**src/rtl/spi_pkg.sv**
```systemverilog
// spi_pkg: shared SPI mode type, width limit and the edge-role selector
package spi_pkg;
  typedef struct packed {
    logic cpol;
    logic cpha;
  } spi_mode_t;
  localparam int SPI_MAX_WIDTH = 32;
  // CPHA=0 samples on the leading edge, CPHA=1 on the trailing edge; the other edge shifts
  function automatic logic sample_edge(spi_mode_t m, logic lead, logic trail);
    return m.cpha ? trail : lead;
  endfunction
  function automatic logic shift_edge(spi_mode_t m, logic lead, logic trail);
    return m.cpha ? lead : trail;
  endfunction
endpackage

```
**src/rtl/spi_tx_fifo.sv**
```systemverilog
// spi_tx_fifo: synchronous FIFO (push/pop/peek); push ignored when full, pop ignored when empty
module spi_tx_fifo #(
  parameter int WIDTH = 8,
  parameter int DEPTH = 4
) (
  input  logic                       clk,
  input  logic                       rst_n,
  input  logic                       push,
  input  logic                       pop,
  input  logic [WIDTH-1:0]           din,
  output logic [WIDTH-1:0]           dout,
  output logic                       full,
  output logic                       empty,
  output logic [$clog2(DEPTH+1)-1:0] level
);
  localparam int AW = $clog2(DEPTH);
  localparam int LW = $clog2(DEPTH + 1);
  logic [WIDTH-1:0] mem [DEPTH];
  logic [AW-1:0] rd, wr;
  logic do_push, do_pop;
  assign full    = level == LW'(DEPTH);
  assign empty   = level == '0;
  assign do_push = push & ~full;
  assign do_pop  = pop & ~empty;
  assign dout    = mem[rd];
  always_ff @(posedge clk)
    if (do_push) mem[wr] <= din;
  always_ff @(posedge clk or negedge rst_n)
    if (!rst_n) begin
      rd    <= '0;
      wr    <= '0;
      level <= '0;
    end else begin
      if (do_push) wr <= wr + 1'b1;
      if (do_pop) rd <= rd + 1'b1;
      level <= level + LW'(do_push) - LW'(do_pop);
    end
endmodule

```
**src/rtl/spi_peripheral_os.sv**
```systemverilog
// spi_peripheral_os: oversampled SPI peripheral (modes 0-3), multi-word frames, TX FIFO
module spi_peripheral_os
  import spi_pkg::*;
#(
  parameter int WIDTH       = 8,
  parameter int TX_DEPTH    = 4,
  parameter int SYNC_STAGES = 2
) (
  input  logic                          i_clk,
  input  logic                          i_rst_n,
  input  logic                          i_cpol,
  input  logic                          i_cpha,
  input  logic                          i_txValid,
  output logic                          o_txReady,
  input  logic [WIDTH-1:0]              i_txData,
  output logic [$clog2(TX_DEPTH+1)-1:0] o_txLevel,
  output logic                          o_rxValid,
  output logic [WIDTH-1:0]              o_rxData,
  output logic                          o_txUnderrun,
  output logic                          o_rxAbort,
  output logic                          o_busy,
  input  logic                          i_SPI_CLK,
  input  logic                          i_SPI_PICO,
  input  logic                          i_SPI_CS_n,
  output logic                          o_SPI_POCI,
  output logic                          o_SPI_POCI_en
);
  localparam int CW = $clog2(WIDTH);
  if (WIDTH < 4 || WIDTH > SPI_MAX_WIDTH || SYNC_STAGES < 2 || TX_DEPTH < 2) begin : g_bad_param
    $error("spi_peripheral_os: unsupported parameter set");
  end
  logic [SYNC_STAGES-1:0] sclk_sync, pico_sync, cs_sync;
  logic sclk_s, pico_s, cs_s, sclk_d, cs_d;
  logic active, lead, trail, sample, shift, commit, cs_fall, cs_rise;
  logic full, empty;
  logic [WIDTH-1:0] head, head_or_zero, tx_shift;
  logic [WIDTH-2:0] rx_shift;
  logic [CW-1:0] bit_cnt;
  spi_mode_t mode;
  assign sclk_s  = sclk_sync[SYNC_STAGES-1];
  assign pico_s  = pico_sync[SYNC_STAGES-1];
  assign cs_s    = cs_sync[SYNC_STAGES-1];
  assign cs_fall = cs_d & ~cs_s;
  assign cs_rise = ~cs_d & cs_s;
  // SCLK edges only count once CS_n has been low for a full cycle
  assign active  = ~cs_d & ~cs_s;
  assign lead    = active & (sclk_d == mode.cpol) & (sclk_s != mode.cpol);
  assign trail   = active & (sclk_d != mode.cpol) & (sclk_s == mode.cpol);
  assign sample  = sample_edge(mode, lead, trail);
  assign shift   = shift_edge(mode, lead, trail);
  // the word is consumed on its first sample edge, so a trailing spare shift edge never pops
  assign commit  = sample & (bit_cnt == '0);
  assign head_or_zero = empty ? '0 : head;
  assign o_txReady     = ~full;
  assign o_SPI_POCI    = tx_shift[WIDTH-1];
  assign o_SPI_POCI_en = o_busy;
  spi_tx_fifo #(.WIDTH(WIDTH), .DEPTH(TX_DEPTH)) u_fifo (
    .clk   (i_clk),
    .rst_n (i_rst_n),
    .push  (i_txValid),
    .pop   (commit),
    .din   (i_txData),
    .dout  (head),
    .full  (full),
    .empty (empty),
    .level (o_txLevel)
  );
  always_ff @(posedge i_clk or negedge i_rst_n)
    if (!i_rst_n) begin
      sclk_sync <= '0;
      pico_sync <= '0;
      cs_sync   <= '1;
      sclk_d    <= 1'b0;
      cs_d      <= 1'b1;
    end else begin
      sclk_sync <= {sclk_sync[SYNC_STAGES-2:0], i_SPI_CLK};
      pico_sync <= {pico_sync[SYNC_STAGES-2:0], i_SPI_PICO};
      cs_sync   <= {cs_sync[SYNC_STAGES-2:0], i_SPI_CS_n};
      sclk_d    <= sclk_s;
      cs_d      <= cs_s;
    end
  always_ff @(posedge i_clk or negedge i_rst_n)
    if (!i_rst_n) begin
      mode         <= '0;
      bit_cnt      <= '0;
      tx_shift     <= '0;
      rx_shift     <= '0;
      o_rxData     <= '0;
      o_rxValid    <= 1'b0;
      o_txUnderrun <= 1'b0;
      o_rxAbort    <= 1'b0;
      o_busy       <= 1'b0;
    end else begin
      o_rxValid    <= 1'b0;
      o_txUnderrun <= 1'b0;
      o_rxAbort    <= 1'b0;
      o_busy       <= ~cs_s;
      if (cs_fall) begin
        mode    <= '{cpol: i_cpol, cpha: i_cpha};
        bit_cnt <= '0;
        if (!i_cpha) tx_shift <= head_or_zero;
      end else if (cs_rise) begin
        if (bit_cnt != '0) o_rxAbort <= 1'b1;
        bit_cnt <= '0;
      end else begin
        if (shift) tx_shift <= (bit_cnt == '0) ? head_or_zero : {tx_shift[WIDTH-2:0], 1'b0};
        if (sample) begin
          rx_shift <= {rx_shift[WIDTH-3:0], pico_s};
          bit_cnt  <= (bit_cnt == CW'(WIDTH - 1)) ? '0 : bit_cnt + 1'b1;
          if (commit && empty) o_txUnderrun <= 1'b1;
          if (bit_cnt == CW'(WIDTH - 1)) begin
            o_rxData  <= {rx_shift, pico_s};
            o_rxValid <= 1'b1;
          end
        end
      end
    end
endmodule

```
**config.mk**
```make
export PLATFORM = asap7
export DESIGN_NAME = spi_peripheral_os
export DESIGN_NICKNAME = d
export VERILOG_FILES = /design/src/rtl/spi_pkg.sv /design/src/rtl/spi_tx_fifo.sv /design/src/rtl/spi_peripheral_os.sv
export SDC_FILE = /design/constraint.sdc
export NUM_CORES = 1
export LEC_CHECK = 0
export ABC_AREA = 1
export BUFFER_PORTS_ARGS = -buffer_cell BUFx3_ASAP7_75t_R
export CORE_ASPECT_RATIO = 1.1
export CORE_UTILIZATION = 35
export CORNER = TC
export DETAILED_ROUTE_END_ITERATION = 6
export GPL_ROUTABILITY_DRIVEN = 0
export GPL_TIMING_DRIVEN = 0
export SLEW_MARGIN = 20
export SYNTH_ARGS = -nofsm -noshare
export SYNTH_HDL_FRONTEND = slang
export SYNTH_SLANG_ARGS = --single-unit
```
**constraint.sdc**
```tcl
# times in ps, capacitances in fF
create_clock -name i_clk -period 300 [get_ports i_clk]
set_input_delay 15 -clock i_clk [delete_from_list [all_inputs] [get_ports i_clk]]
set_output_delay 15 -clock i_clk [all_outputs]
set_load 5 [all_outputs]
```
After elaboration in Yosys (flattened, before gate mapping):

Memory sizes are Yosys's and may differ from the RTL's.
Cells that the tools add are included.
W data, S select, Z words.

* $add $sub $neg: 5
* eq/ne operators: 8
* multiplexer cells: 25
* bitwise gates (word level): 16
* reductions and logical operators: 9

Operator list (number)
* $mux W8: 6
* $mux W1: 15
* $mux W3: 4
* $and A1 B1 Y1: 10
* $eq A3 B3 Y1 const B: 2
* $logic_not A3 Y1: 2
* $not A1 Y1: 6
* $reduce_and A3 Y1: 2
* $reduce_bool A3 Y1: 2
* $add A2 B1 Y2 const B: 2
* $ne A2 B2 Y1 const B: 2
* $reduce_and A4 Y1: 1
* $add A3 B1 Y3: 1
* $add A3 B1 Y3 const B: 1
* $sub A3 B1 Y3: 1
* $eq A1 B1 Y1: 2
* $ne A1 B1 Y1: 2
* $reduce_bool A2 Y1: 1
* $logic_and A1 B1 Y1: 1

* bits in registers: 47
* bits in writable memories: 32
* input bits: 16
* output and inout bits: 18
* word-level logic and storage cells: 82
* memories kept: 1

Memory list
* u_fifo.mem: depth 4, bits a word 8, rd ports 1, clocked after memory_dff 0, wr ports 1, RTL line spi_tx_fifo.sv:18 `logic [WIDTH-1:0] mem [DEPTH];`

Depth between registers and ports, before layout:

Gate-level depths: netlist of the first run.

* depth after elaboration: 11
* gate-level depth with buffers: 10

Modules after synthesis:

Synthesis of the first run repeated with hierarchy kept, for this count alone.

* cells, all modules: 459
* area total of the unflattened synthesis: 62.198 sq um

Modules (own cells, without submodules)
* spi_peripheral_os: times used 1, cells an instance 230, area each 32.557 sq um
* spi_tx_fifo: times used 1, cells an instance 229, area each 29.641 sq um

Least setup slack after synthesis of the first run:

OpenSTA, ideal clock, no wires.

* path kind: reg2reg
* start point: reg cs_d
* end point: reg u_fifo.level[2]
* library setup time: 18.9 ps
* arrival: 315.4 ps
* data required time: 281.1 ps
* path slack: -34.3 ps
* stages on the path, launching flop included: 11
* path buffers: 0
* period minus slack after synthesis: 334.3 ps
* path through: DFFASRHQNx1 > AND2x2 > INVx1 > NOR2x1 > NAND3x1 > AOI21x1 > NAND2x1 > AND3x1 > FAx1 > XOR2x2 > XOR2x2

* word-level cells in the longest chain between the ends: 8
* elaborated cells on any way between the ends: 10
* those cells by class: 1 x add/sub; 1 x mux; 8 x bitwise

RTL lines
* start, declared: RTL line spi_peripheral_os.sv:33 `logic sclk_s, pico_s, cs_s, sclk_d, cs_d;`
* start signal, assigned: RTL line spi_peripheral_os.sv:80 `cs_d <= cs_s;`
* $not A1 Y1 *: RTL line spi_peripheral_os.sv:46 `assign active = ~cs_d & ~cs_s;`
* $and A1 B1 Y1 *: RTL line spi_peripheral_os.sv:46
* $and A1 B1 Y1 (on tied branches) (2 in series): RTL line spi_peripheral_os.sv:47, spi_peripheral_os.sv:48
* $mux W1 *: RTL line spi_pkg.sv:10 `return m.cpha ? trail : lead;`
* $and A1 B1 Y1 *: RTL line spi_peripheral_os.sv:52 `assign commit = sample & (bit_cnt == '0);`
* $and A1 B1 Y1 *: RTL line spi_tx_fifo.sv:24 `assign do_pop = pop & ~empty;`
* $sub A3 B1 Y3 *: RTL line spi_tx_fifo.sv:36 `level <= level + LW'(do_push) - LW'(do_pop);`
* end signal, assigned: RTL line spi_tx_fifo.sv:36
* end, declared: RTL line spi_tx_fifo.sv:14 `output logic [$clog2(DEPTH+1)-1:0] level`

Every way passes the cells marked *; elsewhere a longest branch is shown, timed or not.
A chain may end at the register's enable or synchronous reset.

Worst setup path after layout of the first run:

* start point: reg mode[1] (netlist bit)
* end point: reg u_fifo.level[2]

* word-level cells in the longest chain between the ends: 7
* elaborated cells on any way between the ends: 12
* those cells by class: 1 x add/sub; 4 x eq/ne; 1 x mux; 6 x bitwise

RTL lines
* start, declared: RTL line spi_peripheral_os.sv:39 `spi_mode_t mode;`
* start signal, assigned: RTL line spi_peripheral_os.sv:99 `mode <= '{cpol: i_cpol, cpha: i_cpha};`
* $eq A1 B1 Y1 or $ne A1 B1 Y1 (tied branches): RTL line spi_peripheral_os.sv:47, spi_peripheral_os.sv:48
* $and A1 B1 Y1 (on tied branches) (2 in series): RTL line spi_peripheral_os.sv:47, spi_peripheral_os.sv:48
* $mux W1 *: RTL line spi_pkg.sv:10
* $and A1 B1 Y1 *: RTL line spi_peripheral_os.sv:52
* $and A1 B1 Y1 *: RTL line spi_tx_fifo.sv:24
* $sub A3 B1 Y3 *: RTL line spi_tx_fifo.sv:36

Marks and branches as above.

==> metrics.md, run 1 <==
| Metric | Value |
|---|---|
| Status | `finished with violations` |
| Failing checks | `negative setup slack` |
| # port buffers | `33` |
| M2 usage | `0.124` |
| Power Dens Cells | `19600 nW/um^2` |
| Clock root cell | `BUFx4` |
| Gr usage total | `0.0572` |
| CP Launch Type | `flip-flop` |
| Die Area | `213 sq um` |
| Pwr Total | `0.00137 W` |
| Crit path time final | `332 ps` |
| CP max stage cell | `DFFASRHQNx1` |
| Antenna diode count | `0` |
| IO Pins | `34` |
| CP max stage delay | `64 ps` |
| Slew margin rel. | `0.390` |
| Clk pin slew, worst setup/hold paths | `25 ps` |
| Final setup fails | `2` |
| Wire length per cell | `1.48 um` |
| Simple-gate portion of the synthesized area | `0.210` |
| Num CTS Buffers | `9` |
| Worst-Skew Late Latency | `64 ps` |
| Top cell by count, worst path | `XOR2x2` |
| Final HPWL DP | `623 um` |
| Synth Flop Type | `DFFASRHQNx1` |
| Vias | `3542` |
| Endpoint class of the critical path | `flip-flop` |
| Initial Util | `0.358` |
| Die width | `14.0 um` |
| Netlist cell types | `34` |
| Syn-to-layout area delta | `26.3%` |
| Drt pass-1 iters | `3` |
| Busiest grt layer | `M2` |
| WP data required | `346 ps` |
| Pre-CTS setup slack | `-42.7 ps` |
| CP Max Fanout | `6` |
| CP top delay family | `XOR/XNOR gates` |
| Total wire length | `937 um` |
| R2r startpoint | `mode[1]$_DFFE_PN0P_` |
| Fmax | `3.02 GHz` |
| GRT M4 Usage | `0.0193` |
| Synth Cell Area | `55.6 sq um` |
| Worst Reg-to-Reg Cells | `10` |
| XOR/XNOR share of the synthesized area | `0.0262` |
| Core outline area | `155 sq um` |
| Layout cell share with drive strength beyond 1 | `0.348` |
| Largest net degree at the start of global routing | `45` |
| TritonCTS clock tree | `done` |
| R2R setup slack | `-32 ps` |
| Fin nets | `549` |
| Post-synthesis compound-gate area fraction | `0.177` |
| GR Layer Usage M3 | `0.116` |
| Max Transition Viols Final | `0` |
| Min-Delay Endpoint | `u_fifo.mem[3][0]$_DFFE_PP_` |
| Post-route DRC | `0` |
| Reg-to-Reg End | `u_fifo.level[2]$_DFF_PN0_` |
| Post-synthesis adder-cell area fraction | `0.00367` |
| Worst slew pin tran | `195 ps` |
| Buf/Inv on CP | `1` |
| H-tree depth | `3` |
| Hold Path Origin | `i_txData[0]` |
| Hold Path Depth | `4` |
| CP Cell Sequence | `BUFx6f -> XOR2x2 -> NAND2x1 -> OAI21x1 -> NAND3x1 -> OAI21x1 -> AND3x1 -> FAx1 -> XOR2x2 -> XOR2x2` |
| YS warnings | `1` |
| Worst-case clock buffer depth | `2` |
| Final WS setup | `-31.6 ps` |
| Starting DRT DRC Count | `72` |
| Synth Register Bits | `79` |
| Setup Skew | `3.81 ps` |
| Period Utilization, post-route | `1.11` |
| LEAKAGE | `54.3 nW` |
| TNS Setup | `-35.2 ps` |
| Via density | `5.60` |
| Largest family of logic cells by synthesized area | `simple AND/OR/NAND/NOR gates` |
| First-pass GRT wire length | `1550 um` |
| Final hold violation count | `0` |
| Die height | `15.2 um` |
| RSZ-0062 raised after global routing | `yes` |
| Critical path class | `flip-flop to flip-flop` |
| Maximum vdd drop | `0.00463 V` |
| Max-Cap Viols | `0` |
| Global route overflow | `0` |
| Sequential share of the synthesized area | `0.488` |
| Row count | `48` |
| CTS Sinks | `79` |
| Number of global-route vias before repair | `3398` |
| Post-synth ARST share | `0.595` |
| Synthesized area per cell | `0.146 sq um` |
| Syn Inst Count | `382` |
| Hold Crit Class | `input pin to flip-flop` |
| Routed Antenna Nets | `0` |
| Arr. time, crit path | `378 ps` |
cell usage in the layout, fill, tap and decap left out, drive strengths merged, types with 2 or more instances in the layout:
cell	n
NOR2	52
AND2	4
NAND2	46
NAND3	5
INV	61
XNOR2	2
AND3	8
DFFHQN	32
OA21	22
AOI22	7
AO21	38
AOI21	12
BUF	125
OR3	6
XOR2	7
DFFASRHQN	47
TIEHI	47
OAI21	7
AO32	7
layout make-up:
type	instances	area (sq um)
Timing Repair Buffer	93	7.67
Tie cell	47	2.06
Clock inverter	1	0.0875
Tap cell	96	2.80
Multi-Input combinational cell	225	23.4
Buffer	17	2.46
Clock buffer	15	1.82
Inverter	60	2.81
Sequential cell	79	27.1
Fill cell	774	85.1
routing by layer:
metal / vias to the layer above / wire length (um)
M1: 1453 / -
M2: 1945 / 385
M3: 118 / 471
M4: 26 / 56
M5: 0 / 23
M6: 0 / 0
M7: - / 0
power by group:
group          switching, W  internal [W]
combinational      0.000309      0.000308
clock              0.000104      0.000112
sequential        0.0000851      0.000457
sequential cells by signal (all words and copies together), names as in the netlist, 3 cells and up:
name,flops
tx_shift,8
rx_shift,7
o_rxData,8
bit_cnt,3
u_fifo.level,3
u_fifo.mem,32
tightest hold or removal path, cell delays in order:
cell and delay, ps:
BUFx2 15, BUFx3 17, BUFx2 19, AO21x1 20
worst max path at each step:
stage | startpoint | end | cells past startpoint
global route | mode[1]$_DFFE_PN0P_ | u_fifo.level[2]$_DFF_PN0_ | 10
global placement | mode[1]$_DFFE_PN0P_ | u_fifo.level[2]$_DFF_PN0_ | 10
floorplan | cs_d$_DFF_PN1_ | u_fifo.level[2]$_DFF_PN0_ | 10
detailed placement | mode[1]$_DFFE_PN0P_ | u_fifo.level[2]$_DFF_PN0_ | 10
CTS | mode[1]$_DFFE_PN0P_ | u_fifo.level[2]$_DFF_PN0_ | 10
finish | mode[1]$_DFFE_PN0P_ | u_fifo.level[2]$_DFF_PN0_ | 10
cells by family after synthesis:
kind of cell               after synthesis
xor gates and xnor gates                 9
and+or+nand+nor                        121
buffers and inverters                   77
DFF                                     79
other                                    1
AOI/OAI and AO/OA                       94
adders and majority gates                1
synth_stat cells (4+ instances only):
library cell,number,area share
AOI21x1,12,0.025
NAND2x2,5,0.013
XOR2x2,7,0.020
AO32x1,7,0.015
NAND3x1,4,0.012
INVx1,55,0.043
AO21x1,32,0.050
BUFx12f,4,0.019
OA21x2,22,0.040
AOI22x1,7,0.018
NOR2x2,4,0.010
DFFHQNx1,32,0.17
NAND2x1,41,0.064
AND3x1,8,0.013
DFFASRHQNx1,47,0.32
NOR2x1,48,0.075
BUFx2,5,0.0066
AO21x2,6,0.011
BUFx6f,6,0.016
OR3x1,4,0.0063
OAI21x1,7,0.015
repair_timing:
| item | 4_1_cts | 5_1_grt |
|---|---|---|
| pin swaps | 9 | 7 |
| gates cloned | 0 | 1 |
| endpoints found under the hold margin | 86 | 1 |
| setup buffers | 7 | 12 |
| hold buffers | 39 | 1 |
| gates resized for setup | 1 | 3 |
| endpoints found under the setup margin | 2 | 9 |
through the flow:
stage	hold slack, ps	cells	util	instance area (sq um)
detailed placement	19.1	557	0.408	63.4
CTS	1.35	619	0.444	68.9
global placement	19.2	557	0.408	63.4
floorplan	-11.7	428	-	57.7
finish	6.94	633	0.452	70.3
global route	2.72	633	0.452	70.3
(Power assumes the default switching activity.)
==> inputs of run 2 (changes only) <==
CORE_UTILIZATION = 45   (was 35)
PLACE_DENSITY = 0.67   (was not set)
==> metrics.md, run 2 (synthesis results as in run 1) <==
| Metric | Value |
|---|---|
| Hold Path Depth | `4 (unchanged)` |
| H-tree depth | `3 (unchanged)` |
| Global route overflow | `0 (unchanged)` |
| Slew margin rel. | `0.389 (-0.000664)` |
| Row count | `42 (-13%)` |
| IO Pins | `34 (unchanged)` |
| Fin nets | `552 (+0.55%)` |
| Total wire length | `925 um (-1.3%)` |
| Clk pin slew, worst setup/hold paths | `25 ps (about the same)` |
| Most flops, register | `u_fifo.mem` |
| Post-route DRC | `0 (unchanged)` |
| Placed Area | `63.1 sq um (-0.55%)` |
| Vias | `3556 (+0.40%)` |
| Number of global-route vias before repair | `3397 (-0.029%)` |
| Syn-to-layout area delta | `26.0%` |
| Pwr Total | `0.00137 W (-0.66%)` |
| RSZ-0062 raised after global routing | `yes` |
| Arr. time, crit path | `386 ps (+8 ps)` |
| First-pass GRT wire length | `1520 um (-1.6%)` |
| Endpoint class of the critical path | `flip-flop` |
| Max Transition Viols Final | `0 (unchanged)` |
| Clock root cell | `BUFx4` |
| Drt pass-1 iters | `2 (-1)` |
| Worst Reg-to-Reg Cells | `9 (-1)` |
| TritonCTS clock tree | `done` |
| Via density | `5.70 (+1.8%)` |
| Gr usage total | `0.0686 (+0.0114)` |
| Critical path class | `flip-flop to flip-flop` |
| CTS Sinks | `79 (unchanged)` |
| Power Dens Cells | `19500 nW/um^2 (-0.43%)` |
| Failing checks | `negative setup slack` |
| Layout cell share with drive strength beyond 1 | `0.357 (+0.00918)` |
| # port buffers | `33 (unchanged)` |
| Worst slew pin tran | `196 ps (+0.212 ps)` |
| Worst-Skew Late Latency | `63 ps (about the same)` |
| Antenna diode count | `0 (unchanged)` |
| Hold Crit Class | `input pin to flip-flop` |
| Final WS setup | `-36.0 ps (-4.39 ps)` |
| Die width | `12.6 um (-10%)` |
| Starting DRT DRC Count | `80 (+11%)` |
| Status | `finished with violations` |
| Initial Util | `0.466 (+0.108)` |
| Setup Skew | `4.24 ps (+0.429 ps)` |
| Leading cell type in the layout, fill and taps excluded | `BUFx3` |
| Maximum vdd drop | `0.00784 V (+69%)` |
| Wire length per cell | `1.48 um (+0.14%)` |
| Core outline area | `119 sq um (-23%)` |
| Largest net degree at the start of global routing | `45 (unchanged)` |
| LEAKAGE | `54.3 nW (about the same)` |
| Final setup fails | `2 (unchanged)` |
| Max-Cap Viols | `0 (unchanged)` |
| Num CTS Buffers | `9 (unchanged)` |
| Routed Antenna Nets | `0 (unchanged)` |
| Die height | `13.7 um (-10%)` |
| CP Launch Type | `flip-flop` |
| Most frequent cells in the layout | `BUFx3 (58), INVx1 (54), NOR2x1 (47), DFFASRHQNx1 (47), TIEHIx1 (47)` |
| WP data required | `350 ps (+4 ps)` |
| Crit path time final | `336 ps (+4.39 ps)` |
| Fmax | `2.98 GHz (-1.3%)` |
| Period Utilization, post-route | `1.12 (+0.0146)` |
| Final hold violation count | `0 (unchanged)` |
| Die Area | `172 sq um (-19%)` |
| Worst-case clock buffer depth | `2 (unchanged)` |
| Final instance area | `70.1 sq um (-0.23%)` |
| Number of flip-flops in the largest register | `32 (unchanged)` |
| Largest registers | `u_fifo.mem x32, o_rxData x8, tx_shift x8` |
| Final HPWL DP | `618 um (-0.80%)` |
| CP Max Fanout | `6 (unchanged)` |
==> run 2: cell types whose count changed in the layout (fill, tap and decap cells not counted), sizes merged <==
cell	delta
INV	+1
BUF	+2
==> run 2: routing by layer <==
layer  share of wire  vias to the layer above  routed length (um)  track usage
M7                 0                        -                   0            0
M2              0.40                     1957                 367        0.146
M3              0.52                      117                 477        0.146
M5             0.026                        0                  24       0.0219
M6                 0                        0                   0            0
M4             0.061                       23                  56       0.0202
M1                 -                     1459                   -            -
==> run 2: final cells by class <==
type | count | area [sq um]
fill | 655 | 49.3
sequential | 79 | 27.1
multi-input combinational | 225 | 23.6
timing repair buffer | 96 | 7.89
inverter | 60 | 2.81
buffer | 17 | 2.46
tap | 84 | 2.45
tie | 47 | 2.06
clock buffer | 14 | 1.59
clock inverter | 2 | 0.160
==> run 2: critical path, stage by stage, from the launching register on <==
cell         delay [ps]
DFFASRHQNx1          64
BUFx6f               25
XNOR2x1              36
OAI21x1              36
NAND3x1              22
OAI21x1              19
AND3x2               33
FAx1                 19
XOR2x2               32
XOR2x2               32
==> run 2: power by group <==
part | internal (W) | switching, W
Sequential | 0.000457 | 0.0000811
Clock | 0.0000966 | 0.000105
Combinational | 0.000311 | 0.000314
Total | 0.000865 | 0.000501
==> run 2: metrics by stage <==
step	hold slack [ps]	utilization	worst slack (ps)	setup TNS (ps)	cells
floorplan	-11.7	-	-25.2	-25.2	428
global placement	19.1	0.528	-40.7	-55.6	545
detailed placement	19.1	0.528	-41.2	-56.6	545
CTS	0.511	0.570	-38.0	-45.6	604
global route	2.98	0.587	-49.5	-111	624
finish	5.88	0.587	-36.0	-42.8	624
==> run 2: what timing repair did <==
action / CTS / global route
hold endpoints to repair: 85 / 1
pin swaps: 7 / 6
setup endpoints to repair: 2 / 18
resized for setup: 0 / 5
setup buffers: 5 / 19
gates cloned: 0 / 0
hold buffers: 38 / 1
==> run 2: worst paths after layout <==
kind | start | slack (ps) | to
worst max register to register | mode[1]$_DFFE_PN0P_ | -36 | u_fifo.level[2]$_DFF_PN0_
max in group asynchronous | i_rst_n | 205 | u_fifo.wr[1]$_DFFE_PN0P_
min in group asynchronous | i_rst_n | 7 | cs_sync[1]$_DFF_PN1_
worst min register to register | pico_sync[0]$_DFF_PN0_ | 44 | pico_sync[1]$_DFF_PN0_
worst max-delay path | mode[1]$_DFFE_PN0P_ | -36 | u_fifo.level[2]$_DFF_PN0_
worst min-delay path | i_cpha | 6 | mode[0]$_DFFE_PN0P_
==> inputs of run 3 (changes only) <==
RECOVER_POWER = 50   (was not set)
SETUP_SLACK_MARGIN = 5.0   (was not set)
==> metrics.md, run 3 (synthesis results as in run 1) <==
| Metric | Value |
|---|---|
| Placed Area | `63.1 sq um (about the same)` |
| Post-route DRC | `0 (unchanged)` |
| CP max stage cell | `DFFASRHQNx1` |
| M4 WL | `49 um (-13%)` |
| Crit path time final | `335 ps (-1.22 ps)` |
| Endpoint class of the critical path | `flip-flop` |
| TNS Setup | `-43.2 ps (-0.382 ps)` |
| CP top delay family | `XOR/XNOR gates` |
| Gr usage total | `0.0692 (+0.000597)` |
| Combinational share of power | `0.456 (-0.002)` |
| Fin nets | `553 (+0.18%)` |
| CP Cell Sequence | `BUFx6f -> XOR2x2 -> NOR2x2 -> NAND3x2 -> AOI21x1 -> NAND2x1 -> AND3x2 -> FAx1 -> XOR2x2 -> XOR2x2` |
| M2 WL | `359 um (-2.2%)` |
| Clk pwr share | `0.146 (-0.002)` |
| M3 routed WL | `495 um (+3.8%)` |
| Failing checks | `negative setup slack` |
| Die Area | `172 sq um (unchanged)` |
| Die width | `12.6 um (unchanged)` |
| Net load switching power | `0.000495 W (-1.1%)` |
| Via density | `5.70 (about the same)` |
| Largest registers | `u_fifo.mem x32, o_rxData x8, tx_shift x8` |
| Setup Skew | `5.38 ps (+1.15 ps)` |
| Total wire length | `931 um (+0.65%)` |
| CP Max Fanout | `6 (unchanged)` |
| Final hold violation count | `0 (unchanged)` |
| Drt pass-1 iters | `3 (+1)` |
| Global route overflow | `0 (unchanged)` |
| Internal power | `0.000863 W (-0.19%)` |
| LEAKAGE | `55.7 nW (+2.6%)` |
| Period Utilization, post-route | `1.12 (-0.00408)` |
| Routed Antenna Nets | `0 (unchanged)` |
| Layout Cells excl Fill | `625 (+0.16%)` |
| Largest net degree at the start of global routing | `45 (unchanged)` |
| Most frequent cells in the layout | `INVx1 (54), BUFx2 (51), BUFx3 (48), DFFASRHQNx1 (47), TIEHIx1 (47)` |
| CP Launch Type | `flip-flop` |
| Antenna diode count | `0 (unchanged)` |
| TritonCTS clock tree | `done` |
| CP max stage delay | `64 ps (about the same)` |
| CTS Sinks | `79 (unchanged)` |
| Sequential Area | `27.1 sq um (unchanged)` |
| Top cell by count, worst path | `XOR2x2` |
| First-pass GRT wire length | `1550 um (+1.6%)` |
| Layout cell share with drive strength beyond 1 | `0.360 (+0.00304)` |
| # port buffers | `33 (unchanged)` |
| Utilization of the core after routing | `0.590 (+0.00317)` |
| Fmax | `2.99 GHz (+0.37%)` |
| Clock root cell | `BUFx4` |
| Num CTS Buffers | `9 (unchanged)` |
| Number of flip-flops in the largest register | `32 (unchanged)` |
| Hold Crit Class | `input pin to flip-flop` |
| Slew margin rel. | `0.371 (-0.0183)` |
| Row count | `42 (unchanged)` |
| Initial Util | `0.466 (unchanged)` |
| Fill cells | `651 (-0.61%)` |
| Placed cells | `545 (unchanged)` |
| Multi-input gate area | `23.6 sq um (+0.25%)` |
| Leading cell type in the layout, fill and taps excluded | `INVx1` |
| Status | `finished with violations` |
| Worst-case clock buffer depth | `2 (unchanged)` |
| Final WS setup | `-34.8 ps (+1.22 ps)` |
| Wire length per cell | `1.49 um (+0.49%)` |
| Pwr Total | `0.00136 W (-0.53%)` |
| Maximum vdd drop | `0.00810 V (+3.4%)` |
| Most flops, register | `u_fifo.mem` |
| Syn-to-layout area delta | `26.7%` |
| Final instance area | `70.5 sq um (+0.54%)` |
| Starting DRT DRC Count | `80 (unchanged)` |
| Clk pin slew, worst setup/hold paths | `26 ps (about the same)` |
| Buf/Inv on CP | `1 (unchanged)` |
| Final setup fails | `3 (+1)` |
| Number of global-route vias before repair | `3480 (+2.4%)` |
| Final HPWL DP | `612 um (-0.97%)` |
| Die height | `13.7 um (unchanged)` |
| RSZ-0062 raised after global routing | `yes` |
| WP data required | `350 ps (about the same)` |
| Seq pwr share | `0.398 (+0.004)` |
| Core outline area | `119 sq um (unchanged)` |
| Critical path class | `flip-flop to flip-flop` |
| Vias | `3564 (+0.22%)` |
| H-tree depth | `3 (unchanged)` |
| IO Pins | `34 (unchanged)` |
| Worst-Skew Late Latency | `64 ps (about the same)` |
| Switching Fraction | `0.365 (-0.00220)` |
| Max-Cap Viols | `0 (unchanged)` |
| Worst slew pin tran | `201 ps (+5.85 ps)` |
| Power Dens Cells | `19300 nW/um^2 (-1.1%)` |
| Arr. time, crit path | `385 ps (about the same)` |
| Max Transition Viols Final | `0 (unchanged)` |
[run 3: changes by cell type in the layout (fill, tap and decap cells not counted), sizes merged]
cell  delta
BUF      +3
INV      -2
[run 3: repair_timing]
item                       in CTS  in global routing
hold buffers                   38                  1
setup endpoints to repair       2                 28
resized for setup               2                 13
pin swaps                       7                 12
setup buffers                   5                 20
cloned                          0                  1
hold endpoints to repair       86                  1
[run 3: area by class of cell]
class,count,area share
tap,84,0.0347
buffer,17,0.0358
timing repair buffer,97,0.116
clock buffer,16,0.0240
tie,47,0.0292
sequential,79,0.385
inverter,60,0.0401
multi-input combinational,225,0.335
[run 3: final timing paths]
check | depth (start not counted) | start | slack [ps] | end
min in group asynchronous | 5 | i_rst_n | 8 | cs_sync[1]$_DFF_PN1_
setup reg to reg | 10 | mode[1]$_DFFE_PN0P_ | -35 | u_fifo.level[2]$_DFF_PN0_
hold / removal | 4 | i_cpha | 5 | mode[0]$_DFFE_PN0P_
setup / recovery | 10 | mode[1]$_DFFE_PN0P_ | -35 | u_fifo.level[2]$_DFF_PN0_
max in group asynchronous | 5 | i_rst_n | 201 | u_fifo.rd[1]$_DFFE_PN0P_
hold reg to reg | 1 | cs_sync[0]$_DFF_PN1_ | 46 | cs_sync[1]$_DFF_PN1_
[run 3: worst min-delay path, cell delays in order]
cell and delay (ps):
BUFx2 15, BUFx3 17, BUFx2 17, AO21x1 19
[run 3: power by group through the flow]
stage	logic, W	clock network, W	registers [W]
after CTS	0.000609	0.000202	0.000543
after floorplan	0.000519	0	0.000546
after global routing	0.000649	0.000211	0.000548
after global placement	0.000587	0	0.000553
final	0.000619	0.000198	0.000541
after detailed placement	0.000591	0	0.000553
[run 3: per-stage QoR]
stage | setup WS (ps) | hold slack, ps
6_report | -34.8 | 5.28
5_1_grt | -44.5 | 3.67
4_1_cts | -37.2 | 0.557
3_5_place_dp | -41.6 | 19.1
3_3_place_gp | -40.7 | 19.1
2_1_floorplan | -24.0 | -11.7
[run 3: per-layer routing]
layer | vias to the layer above | share of wire | GRT usage
M1 | 1461 | - | -
M2 | 1952 | 0.39 | 0.144
M3 | 126 | 0.53 | 0.152
M4 | 25 | 0.053 | 0.0168
M5 | 0 | 0.028 | 0.0229
M6 | 0 | 0 | 0
M7 | - | 0 | 0
